### src/rtl/irrigation_pkg.sv
// Shared state encoding and default durations for the irrigation controller.
package irrigation_pkg;

    localparam int STATE_W = 3;

    typedef enum logic [STATE_W-1:0] {
        ST_IDLE     = 3'd0,
        ST_FILL     = 3'd1,
        ST_SPRINKLE = 3'd2,
        ST_DRIP     = 3'd3,
        ST_ALARM    = 3'd4
    } state_e;

    localparam int DEF_SPRINKLE_TICKS = 4;
    localparam int DEF_DRIP_TICKS     = 6;
    localparam int DEF_FILL_TIMEOUT   = 16;
    localparam int DEF_CNT_W          = 5;

    // Lane order of the divider inputs through the tick conditioners.
    localparam int NUM_TICK  = 4;
    localparam int TK_SPRINK = 0;
    localparam int TK_DRIP   = 1;
    localparam int TK_FILL   = 2;
    localparam int TK_1HZ    = 3;

endpackage

### src/rtl/irrigation_controller_tick_sync.sv
// Brings a divider ripple-clock into the system domain and turns each rise into a one-cycle tick.
module tick_sync (
    input  logic clk_896hz,
    input  logic clear_n,
    input  logic async_in,
    output logic tick,
    output logic level
);

    logic [2:0] sync_q;

    always_ff @(posedge clk_896hz or negedge clear_n) begin
        if (!clear_n) sync_q <= '0;
        else          sync_q <= {sync_q[1:0], async_in};
    end

    // sync_q[1] is the metastability-safe level; sync_q[2] is its one-cycle history.
    assign tick  = sync_q[1] & ~sync_q[2];
    assign level = sync_q[1];

endmodule

### src/rtl/irrigation_controller.sv
// Irrigation sequencer: tank fill, sprinkler and drip runs timed by divider ticks, with fill-failure alarm.
module irrigation_controller
    import irrigation_pkg::*;
#(
    parameter int SPRINKLE_TICKS = DEF_SPRINKLE_TICKS,
    parameter int DRIP_TICKS     = DEF_DRIP_TICKS,
    parameter int FILL_TIMEOUT   = DEF_FILL_TIMEOUT,
    parameter int CNT_W          = DEF_CNT_W
) (
    input  logic               clk_896hz,
    input  logic               clear_n,
    input  logic               sprinkler_clk,
    input  logic               drip_clk,
    input  logic               fill_clk,
    input  logic               clk_1hz,
    input  logic               enable,
    input  logic               dry,
    input  logic               mode,
    input  logic               lvl_low,
    input  logic               lvl_high,
    output logic               valve_fill,
    output logic               valve_sprinkler,
    output logic               valve_drip,
    output logic               alarm,
    output logic [STATE_W-1:0] state,
    output logic [CNT_W-1:0]   count
);

    logic [NUM_TICK-1:0] div_in;
    logic [NUM_TICK-1:0] tick;
    logic [NUM_TICK-1:0] level;

    assign div_in[TK_SPRINK] = sprinkler_clk;
    assign div_in[TK_DRIP]   = drip_clk;
    assign div_in[TK_FILL]   = fill_clk;
    assign div_in[TK_1HZ]    = clk_1hz;

    for (genvar i = 0; i < NUM_TICK; i++) begin : g_tick
        tick_sync u_tick_sync (
            .clk_896hz (clk_896hz),
            .clear_n   (clear_n),
            .async_in  (div_in[i]),
            .tick      (tick[i]),
            .level     (level[i])
        );
    end

    // The 1 Hz lane is only used as a level, the others only as ticks.
    logic unused_lanes;
    assign unused_lanes = ^{tick[TK_1HZ], level[TK_FILL:TK_SPRINK]};

    localparam logic [CNT_W-1:0] SPR_LOAD  = CNT_W'(SPRINKLE_TICKS);
    localparam logic [CNT_W-1:0] DRIP_LOAD = CNT_W'(DRIP_TICKS);
    localparam logic [CNT_W-1:0] FILL_LAST = CNT_W'(FILL_TIMEOUT - 1);
    localparam logic [CNT_W-1:0] CNT_ONE   = CNT_W'(1);

    state_e           state_q, state_d;
    logic [CNT_W-1:0] count_q, count_d;
    logic             run_tick;

    always_ff @(posedge clk_896hz or negedge clear_n) begin
        if (!clear_n) begin
            state_q <= ST_IDLE;
            count_q <= '0;
        end else begin
            state_q <= state_d;
            count_q <= count_d;
        end
    end

    assign run_tick = (state_q == ST_SPRINKLE) ? tick[TK_SPRINK] : tick[TK_DRIP];

    always_comb begin
        state_d = state_q;
        count_d = count_q;
        if (!enable) begin
            state_d = ST_IDLE;
            count_d = '0;
        end else begin
            unique case (state_q)
                ST_IDLE: begin
                    if (dry) begin
                        if (!lvl_low) begin
                            state_d = ST_FILL;
                            count_d = '0;
                        end else if (!mode) begin
                            state_d = ST_SPRINKLE;
                            count_d = SPR_LOAD;
                        end else begin
                            state_d = ST_DRIP;
                            count_d = DRIP_LOAD;
                        end
                    end
                end
                ST_FILL: begin
                    // A full tank wins over a timeout tick landing on the same edge.
                    if (lvl_high) begin
                        state_d = ST_IDLE;
                        count_d = '0;
                    end else if (tick[TK_FILL]) begin
                        if (count_q >= FILL_LAST) begin
                            state_d = ST_ALARM;
                            count_d = '0;
                        end else begin
                            count_d = count_q + CNT_ONE;
                        end
                    end
                end
                ST_SPRINKLE, ST_DRIP: begin
                    // Running out of water restarts the run from scratch after the refill.
                    if (!lvl_low) begin
                        state_d = ST_FILL;
                        count_d = '0;
                    end else if (!dry) begin
                        state_d = ST_IDLE;
                        count_d = '0;
                    end else if (run_tick) begin
                        if (count_q <= CNT_ONE) begin
                            state_d = ST_IDLE;
                            count_d = '0;
                        end else begin
                            count_d = count_q - CNT_ONE;
                        end
                    end
                end
                ST_ALARM: begin
                    state_d = ST_ALARM;
                    count_d = '0;
                end
                default: begin
                    state_d = ST_IDLE;
                    count_d = '0;
                end
            endcase
        end
    end

    assign valve_fill      = (state_q == ST_FILL);
    assign valve_sprinkler = (state_q == ST_SPRINKLE);
    assign valve_drip      = (state_q == ST_DRIP);
    assign alarm           = (state_q == ST_ALARM) & level[TK_1HZ];
    assign state           = state_q;
    assign count           = count_q;

endmodule

### config.mk
export PLATFORM = ihp-sg13g2
export DESIGN_NAME = irrigation_controller
export DESIGN_NICKNAME = d
export VERILOG_FILES = /design/src/rtl/irrigation_pkg.sv /design/src/rtl/irrigation_controller_tick_sync.sv /design/src/rtl/irrigation_controller.sv
export SDC_FILE = /design/constraint.sdc
export NUM_CORES = 1
export LEC_CHECK = 0
export BUFFER_PORTS_ARGS = -buffer_cell sg13g2_buf_4
export CAP_MARGIN = 10
export CORE_AREA = 18 18 81 84
export CTS_CLUSTER_DIAMETER = 200
export DETAILED_ROUTE_END_ITERATION = 8
export DIE_AREA = 0 0 99 102
export GPL_ROUTABILITY_DRIVEN = 0
export PLACE_DENSITY = 0.75
export SETUP_SLACK_MARGIN = 0.2
export SLEW_MARGIN = 10
export SYNTH_ARGS = -nofsm -noshare
export SYNTH_HDL_FRONTEND = slang
export SYNTH_SLANG_ARGS = --single-unit
### constraint.sdc
create_clock -name clk_896hz -period 1.3 [get_ports clk_896hz]
set_input_delay 0.065 -clock clk_896hz [delete_from_list [all_inputs] [get_ports clk_896hz]]
set_output_delay 0.065 -clock clk_896hz [all_outputs]
set_load 0.1 [all_outputs]
* Word-level counts from Yosys, hierarchy flattened
Cells that the tools add are included.
** Storage, ports and cells
- Register bits after elaboration :: 19
- Memory bits (read-only) :: 0
- Bits in writable memories :: 0
- Word-level logic and storage cells :: 55
- Output and inout port bits :: 12
- Latch bits :: 0
- Memories kept :: 0
- Input port bits :: 11
** Cells by class
- Equality and inequality tests :: 9
- Bitwise operators :: 7
- Mux-type cells :: 25
- Divide/modulo/power cells :: 0
- Reduce and logical (&&, ||, !) cells :: 4
- Add/subtract/negate cells :: 2
- Magnitude comparators :: 2
- $mul :: 0
- Shift-type cells :: 0
** Operators by type and width (number)
- 5-bit 2-to-1 mux :: 9
- 3-bit 2-to-1 mux :: 10
- 5-bit case mux with 3 select lines :: 1
- 3-bit case mux with 4 select lines :: 1
- 5-bit != test (second input constant) :: 2
- 4-bit by 3-bit != test with 1-bit output (second input constant) :: 2
- 3-bit by 2-bit equality test with 1-bit output (second input constant) :: 2
- 5-bit by 1-bit adder with 5-bit output (second input constant) :: 1
- 5-bit by 4-bit >= comparator with 1-bit output (second input constant) :: 1
- 5-bit by 1-bit <= comparator with 1-bit output (second input constant) :: 1
- 5-bit AND reduction :: 1
- 5-bit by 1-bit subtractor with 5-bit output (second input constant) :: 1
- 1-bit AND :: 4
- 2-bit 2-to-1 mux :: 2
- 3-bit by 1-bit equality test with 1-bit output (second input constant) :: 1
- 3-bit equality test (second input constant) :: 1
- 3-bit zero test :: 1
- 3-bit != test (second input constant) :: 1
- 1-bit NOT :: 3
- 3-bit AND reduction :: 1
- 1-bit 2-to-1 mux :: 2
- 2-bit OR reduction :: 1

* Longest topological paths before layout
Gate-level depths: netlist of run 1.
- Depth after elaboration :: 8
- Mapped depth :: 7

* By module
Synthesis of run 1 repeated with hierarchy kept, for this count alone.
** Second synthesis, totals
- Cell total of the unflattened synthesis :: 91
- Area, all modules :: 1714.6 um2
** Modules (own cells, without submodules)
- irrigation_controller :: times used 1, area an instance 1075.9 um2, cells an instance 75, sequential area each 391.9 um2
- tick_sync :: times used 4, area an instance 159.7 um2, cells an instance 4, sequential area each 147.0 um2

* Worst setup path before layout of run 1
Ideal clock, no wire load.
- Path kind :: register -> output
- From :: register state_q[0] (netlist: state[0])
- To :: output alarm
- Buffers on the path :: 1
- Data required time :: 1.235 ns
- Path slack :: -0.377 ns
- Cell stages (with the launch flop) :: 4
- Arrival :: 1.612 ns
- Path through :: dfrbpq_1 -> buf_8 -> nand2b_1 -> nor3_1
** On the way
- Longest elaborated chain between the ends :: 2
** RTL lines
- from (decl) :: RTL line irrigation_controller.sv:57 : state_e state_q, state_d;
- from (signal assigned) :: RTL line irrigation_controller.sv:66 : state_q <= state_d;
- 3-bit equality test :: RTL line irrigation_controller.sv:141 : assign alarm = (state_q == ST_ALARM) & level[TK_1HZ];
- 1-bit AND :: RTL line irrigation_controller.sv:141
- to (decl) :: RTL line irrigation_controller.sv:24 : output logic alarm,
No other way between the ends.

* Worst setup path after layout of run 1
- From :: register state_q[2] (netlist: state[2])
- To :: register count_q[2] (netlist: count[2])
** On the way
- Longest elaborated chain between the ends :: 4
- Elaborated cells between the ends (all ways) :: 12
- Classes of those cells :: eq/ne (6); mux (3); reduce/logical (3)
** RTL lines
- 3-bit by 2-bit equality test with 1-bit output (on tied branches) :: RTL line irrigation_controller.sv:71, irrigation_controller.sv:80
- 1-bit 2-to-1 mux or 2-bit OR reduction (tied branches) :: RTL line irrigation_controller.sv:71, irrigation_controller.sv:80
- 5-bit != test (no line) or 5-bit case mux with 3 select lines (tied branches)
- 3-bit AND reduction (no line) or 5-bit 2-to-1 mux (tied branches)
- to (signal assigned) :: RTL line irrigation_controller.sv:67 : count_q <= count_d;
- to (decl) :: RTL line irrigation_controller.sv:58 : logic [CNT_W-1:0] count_q, count_d;
Parallel ways exist; a longest one is shown, timed or not.
A chain may end at the register's enable or synchronous reset.

==> metrics, run 1 <==
n_taps=0; via count=965; Design Area, Final=2450 sq um; Root Buffer=buf_2; Area growth syn-to-layout=36.5%; Layout Nets=171; Max Clk Rate=889 MHz; CP required=1.38 ns; crit start category=register; max_cap viols=0; final setup margin=0.175 ns; PortBufs=22; Place WS=0.0592 ns; dpl cell area=2110 sq um; Commonest cells post-synth=dfrbpq_1 (19), nor2_1 (8), a21oi_1 (6), inv_1 (6), nand3_1 (6); Die H=102 microns; CTS buffer count=5; Leak Pwr=114 nW; max-fanout violation count=0; endpoints failing setup=0; Pwr per Cell Area=737 nW/um^2; detailed-route wire length=3.83 mm; Die Wd=99 microns; Yosys reg bits=19; simple-gate portion of the synthesized area=29.3%; Longest Clk Path Bufs=2; main flop type after synthesis=dfrbpq_1; XOR/XNOR Fraction of Synth Area=1.62%; pin count of the biggest net entering global routing=9; CTS Sinks=19; initial antenna violation count=0; syn nets=114; cell taking the most area after synthesis=dfrbpq_1; Cell variety after synth=30; antenna viol nets, final=0; clk_skew=0.00174 ns; Rel. slew slack=86.2%; Final Core Density=61.1%; Total Power=1.81 mW; CP endpoint kind=register; GRT Util Overall=5.18%; crit path DAT=1.20 ns; Syn. warnings=1; multi-input combinational cell area=798 sq um; Final Hold Viols=0; mux share of post-synthesis cell area=1.01%; placed instance count=127; Critical Path Fanout Max=6; DRT iter0 DRCs=93; CTS H-tree depth=2; post-synthesis compound-gate area fraction=9.50%; global route overflow=0; Worst-Skew Late Latency=0.19 ns; cell family with most CP delay=simple AND/OR/NAND/NOR gates; Worst Max-Slew Pin Slew=0.347 ns; max-slew violation count=0; core area=4010 sq um; global-route wire length before repair=5.64 mm; Initial Util=44.8%; Detailed Place HPWL=2.74 mm; mapped cell area=1790 sq um; top-count cell post-synth=dfrbpq_1; HP Class=in2reg; Die ar.=10100 sq um; Mean Syn Cell Area=17.4 sq um; Crit Path Category=reg2reg; main area contributors after synthesis=dfrbpq_1 (52%), a221oi_1 (3.2%), nor2_1 (3.2%); row cnt=17; Cell Chain, Critical Path=nand2b_2 -> o21ai_1 -> and3_2 -> buf_2 -> nand3_1 -> nand4_1; Worst Path Buf+Inv=1; # fillers=212; CTS tree=done; First-pass DRT Iterations=4; minimum clock period=1.12 ns; Critical-path top delay cell=and3_2; Peak VDD IR=3.32 mV; post-synthesis sequential area ratio=51.9%; worst hold slack=0.0460 ns; WL/cell=23.8 microns; Finished Layout Cells=161; RSZ-0062 raised after global routing=yes; Syn Inst Count=103; Crit path largest cell delay=0.23 ns; main combinational cell family by area after synthesis=simple AND/OR/NAND/NOR gates; vias per inst=5.99; Final Cycle Share=86.5%; TNS Setup=0 ns; status=finished clean; share of layout cells above drive strength 1=31.7%; vias in the first global route=901; antenna diode count=0; Register Area=945 sq um; share of the synthesized area in the top cell type=51.9%; clock-pin transition on the worst setup and hold timing paths=0.06 ns; # DRC=0; Top Ports=23
path summary, 6_finish.rpt:
path | to | cells after the start | start | slack [ns]
max in group asynchronous | g_tick[1].u_tick_sync.sync_q[0]$_DFF_PN0_ | 2 | clear_n | 0.94
hold reg to reg | g_tick[2].u_tick_sync.sync_q[1]$_DFF_PN0_ | 0 | g_tick[2].u_tick_sync.sync_q[0]$_DFF_PN0_ | 0.20
setup reg to reg | count[2]$_DFFE_PN0P_ | 6 | state[2]$_DFFE_PN0P_ | 0.18
hold / removal | count[4]$_DFFE_PN0P_ | 3 | enable | 0.05
min in group asynchronous | count[2]$_DFFE_PN0P_ | 1 | clear_n | 0.09
setup / recovery | count[2]$_DFFE_PN0P_ | 6 | state[2]$_DFFE_PN0P_ | 0.18
tightest hold or removal path, stage by stage:
cell	delay (ns)
buf_4	0.07
nand2_1	0.04
a21oi_1	0.03
where the power goes:
part / switching (mW) / internal (mW)
clock network: 0.127 / 0.0958
logic: 0.446 / 0.251
registers: 0.0306 / 0.855
layer usage:
layer | vias to the layer above | GRT usage, % | routed length, microns
Metal2 | 429 | 13.6 | 2040
Metal3 | 43 | 7.54 | 1590
Metal5 | - | 0 | 0
Metal4 | 0 | 0.235 | 196
Metal1 | 493 | - | -
timing repair:
| item | in CTS | in global routing |
|---|---|---|
| setup buffers | 12 | 10 |
| endpoints found under the hold margin | 4 | 0 |
| pin swaps | 4 | 7 |
| endpoints found under the setup margin | 7 | 7 |
| cloned | 0 | 0 |
| hold buffers | 4 | 0 |
| resized for setup | 3 | 6 |
sequential cells by signal, indices dropped and copies added, names as in the netlist:
register                   cells
count                          5
state                          3
g_tick.u_tick_sync.sync_q     11
area by class of cell:
| class | instances | share of cell area (%) |
|---|---|---|
| Sequential cell | 19 | 38.6 |
| Multi-Input combinational cell | 72 | 32.6 |
| Timing Repair Buffer | 56 | 24.8 |
| Clock buffer | 7 | 2.44 |
| Inverter | 6 | 1.33 |
| Clock inverter | 1 | 0.222 |
cell usage in the layout (no fill, tap or decap):
cell type	count
buf_2	8
nor2_2	3
nand4_1	2
nor2b_1	3
inv_1	7
or4_1	3
nor3_2	3
a221oi_1	4
o21ai_1	4
dfrbpq_2	8
nand2b_1	4
and4_1	1
a21oi_1	5
xnor2_1	1
nor3_1	1
buf_1	29
nor2_1	6
mux2_1	1
xor2_1	1
buf_4	22
nor4_2	2
nor4_1	3
or2_1	1
a22oi_1	2
dfrbpq_1	11
nand2b_2	2
nand3_1	6
or3_1	2
dlygate4sd3_1	4
nand2_1	4
and3_1	1
a21oi_2	1
and2_1	4
and3_2	1
nor2b_2	1
cells by family after synthesis:
group / count (synthesis)
AO/OA/AOI/OAI: 16
buffers and inverters: 12
XOR/XNOR: 2
multiplexers: 1
flip-flops: 19
AND/OR/NAND/NOR: 53
(Power assumes the default switching activity.)
==> run 2, diff against run 1 <==
Settings changed: REMOVE_ABC_BUFFERS from default to 1.
==> run 2 against run 1 <==
- utilization grew 0.59 points
- via count rose by 2.1%
- design area is 0.96% higher
- first-iteration DRC count up 40%
- flip-flop and latch count unchanged
- non-clock buffer count rose by 4
- power decreased by 0.19%
- sequential share of layout area decreased by 0.73 points
- critical path type unchanged
- clock skew rose by 0.013 ns
- cell count up 1.2%
- critical endpoint is now count[3]$_DFFE_PN0P_
- fmax decreased by 0.45%
- critical path depth unchanged
==> metrics, run 2 (synthesized netlist as in run 1, its figures left out) <==
Crit path largest cell delay=0.21 ns; crit path from=state[2]$_DFFE_PN0P_; Longest Clk Path Bufs=2; placed instance count=127; Cell Chain, Critical Path=nand2b_2 -> buf_1 -> nor3_2 -> a22oi_1 -> or3_1 -> a221oi_1; Detailed Place HPWL=2.52 mm; clock share of power=11.3%; status=finished clean; Die Wd=99 microns; Root Buffer=buf_2; sw frac=33.4%; GRT Util Overall=5.19%; Rel. slew slack=88.5%; global-route wire length before repair=5.67 mm; HP Class=in2reg; max reg flops=11; Critical R2R Launch=state[2]$_DFFE_PN0P_; initial antenna violation count=0; Initial Util=44.8%; CTS buffer count=5; global route overflow=0; endpoints failing setup=0; via count=985; Critical-path top delay cell=dfrbpq_2; clk_skew=0.0144 ns; DRT iter0 DRCs=130; hold path depth=3; pin count of the biggest net entering global routing=9; antenna diode count=0; PortBufs=22; Net Sw Power=0.603 mW; Worst R2R Setup Slack=0.17 ns; Final Core Density=61.7%; Metal2 WL=2.13 mm; Routed Metal4 length=325 microns; CTS Sinks=19; n_taps=0; Pwr per Cell Area=729 nW/um^2; crit start category=register; CP required=1.36 ns; crit path DAT=1.19 ns; Top Ports=23; vias per inst=6.04; Die H=102 microns; final setup margin=0.170 ns; RSZ-0062 raised after global routing=yes; WL Metal3=1.36 mm; CTS tree=done; max_cap viols=0; Critical Path Fanout Max=5; Register Area=936 sq um; CTS H-tree depth=2; Die ar.=10100 sq um; Max Clk Rate=885 MHz; Leak Pwr=114 nW; Final Hold Viols=0; Worst-Skew Late Latency=0.19 ns; core area=4010 sq um; Layout Nets=175; Worst Max-Slew Pin Slew=0.288 ns; Place WS=0.0350 ns; Flop pwr share=49.1%; WL/cell=23.4 microns; Finished Layout Cells=163; Most flops, register=g_tick.u_tick_sync.sync_q; reg2reg end=count[3]$_DFFE_PN0P_; Final Cycle Share=86.9%; Hold EP=count[4]$_DFFE_PN0P_; multi-input combinational cell area=807 sq um; antenna viol nets, final=0; First-pass DRT Iterations=4; Crit Path Category=reg2reg; max-slew violation count=0; vias in the first global route=898; combinational group share of total power=39.5%; CP endpoint kind=register; commonest non-fill, non-tap cell in the layout=buf_1; row cnt=17; minimum clock period=1.13 ns; # DRC=0; most frequent cells in the layout=buf_1 (29), buf_4 (23), dfrbpq_1 (16); Hold Startpoint=enable; share of layout cells above drive strength 1=30.1%; Peak VDD IR=7.90 mV; Area growth syn-to-layout=37.8%; max-fanout violation count=0; internal power=1.20 mW; detailed-route wire length=3.82 mm; # fillers=205; R2R depth=6; clock-pin transition on the worst setup and hold timing paths=0.07 ns
[run 2: power groups by stage]
stage	clock network [mW]	logic (mW)	registers, mW
CTS	0.213	0.641	0.881
global placement	0	0.583	0.892
detailed placement	0	0.588	0.894
global route	0.237	0.762	0.889
floorplan	0	0.262	1.04
finish	0.204	0.712	0.886
[run 2: how the worst max path moves through the flow]
stage                                 endpoint
after global placement    count[3]$_DFFE_PN0P_
after floorplan                          alarm
after detailed placement  count[3]$_DFFE_PN0P_
after CTS                 count[3]$_DFFE_PN0P_
final                     count[3]$_DFFE_PN0P_
after global routing      count[3]$_DFFE_PN0P_
[run 2: layout make-up]
cell class	count	share of cell area, %
inverter	6	1.32
clock inverter	1	0.220
clock buffer	5	1.83
multi-input combinational	72	32.6
sequential	19	37.9
timing repair buffer	60	26.1
[run 2: metal layers]
layer / share of wire [%] / track usage [%] / vias to the layer above
Metal1: - / - / 504
Metal2: 56 / 14.4 / 430
Metal3: 36 / 6.95 / 51
Metal4: 8.5 / 0.235 / 0
Metal5: 0 / 0 / -
[run 2: repair_timing]
action	CTS	global route
hold buffers	4	0
gates cloned	0	0
resized for setup	7	12
hold endpoints to repair	4	0
setup buffers	12	14
setup endpoints to repair	8	8
pin swaps	3	12
[run 2: worst max-delay path, delay by kind of cell (launching register included)]
| family | cells | cell delay, ns |
|---|---|---|
| and+or+nand+nor | 3 | 0.45 |
| DFF | 1 | 0.21 |
| buffers and inverters | 1 | 0.10 |
| AOI/OAI and AO/OA | 2 | 0.25 |
[run 2: metrics by stage]
step | area (sq um) | hold WS [ns] | total power, mW | setup TNS [ns]
detailed placement | 2090 | 0.157 | 1.48 | 0
CTS | 2310 | 0.0282 | 1.74 | 0
global placement | 2090 | 0.158 | 1.48 | 0
finish | 2470 | 0.0407 | 1.80 | 0
global route | 2470 | 0.0197 | 1.89 | 0
floorplan | 1710 | 0.0972 | 1.31 | -1.30
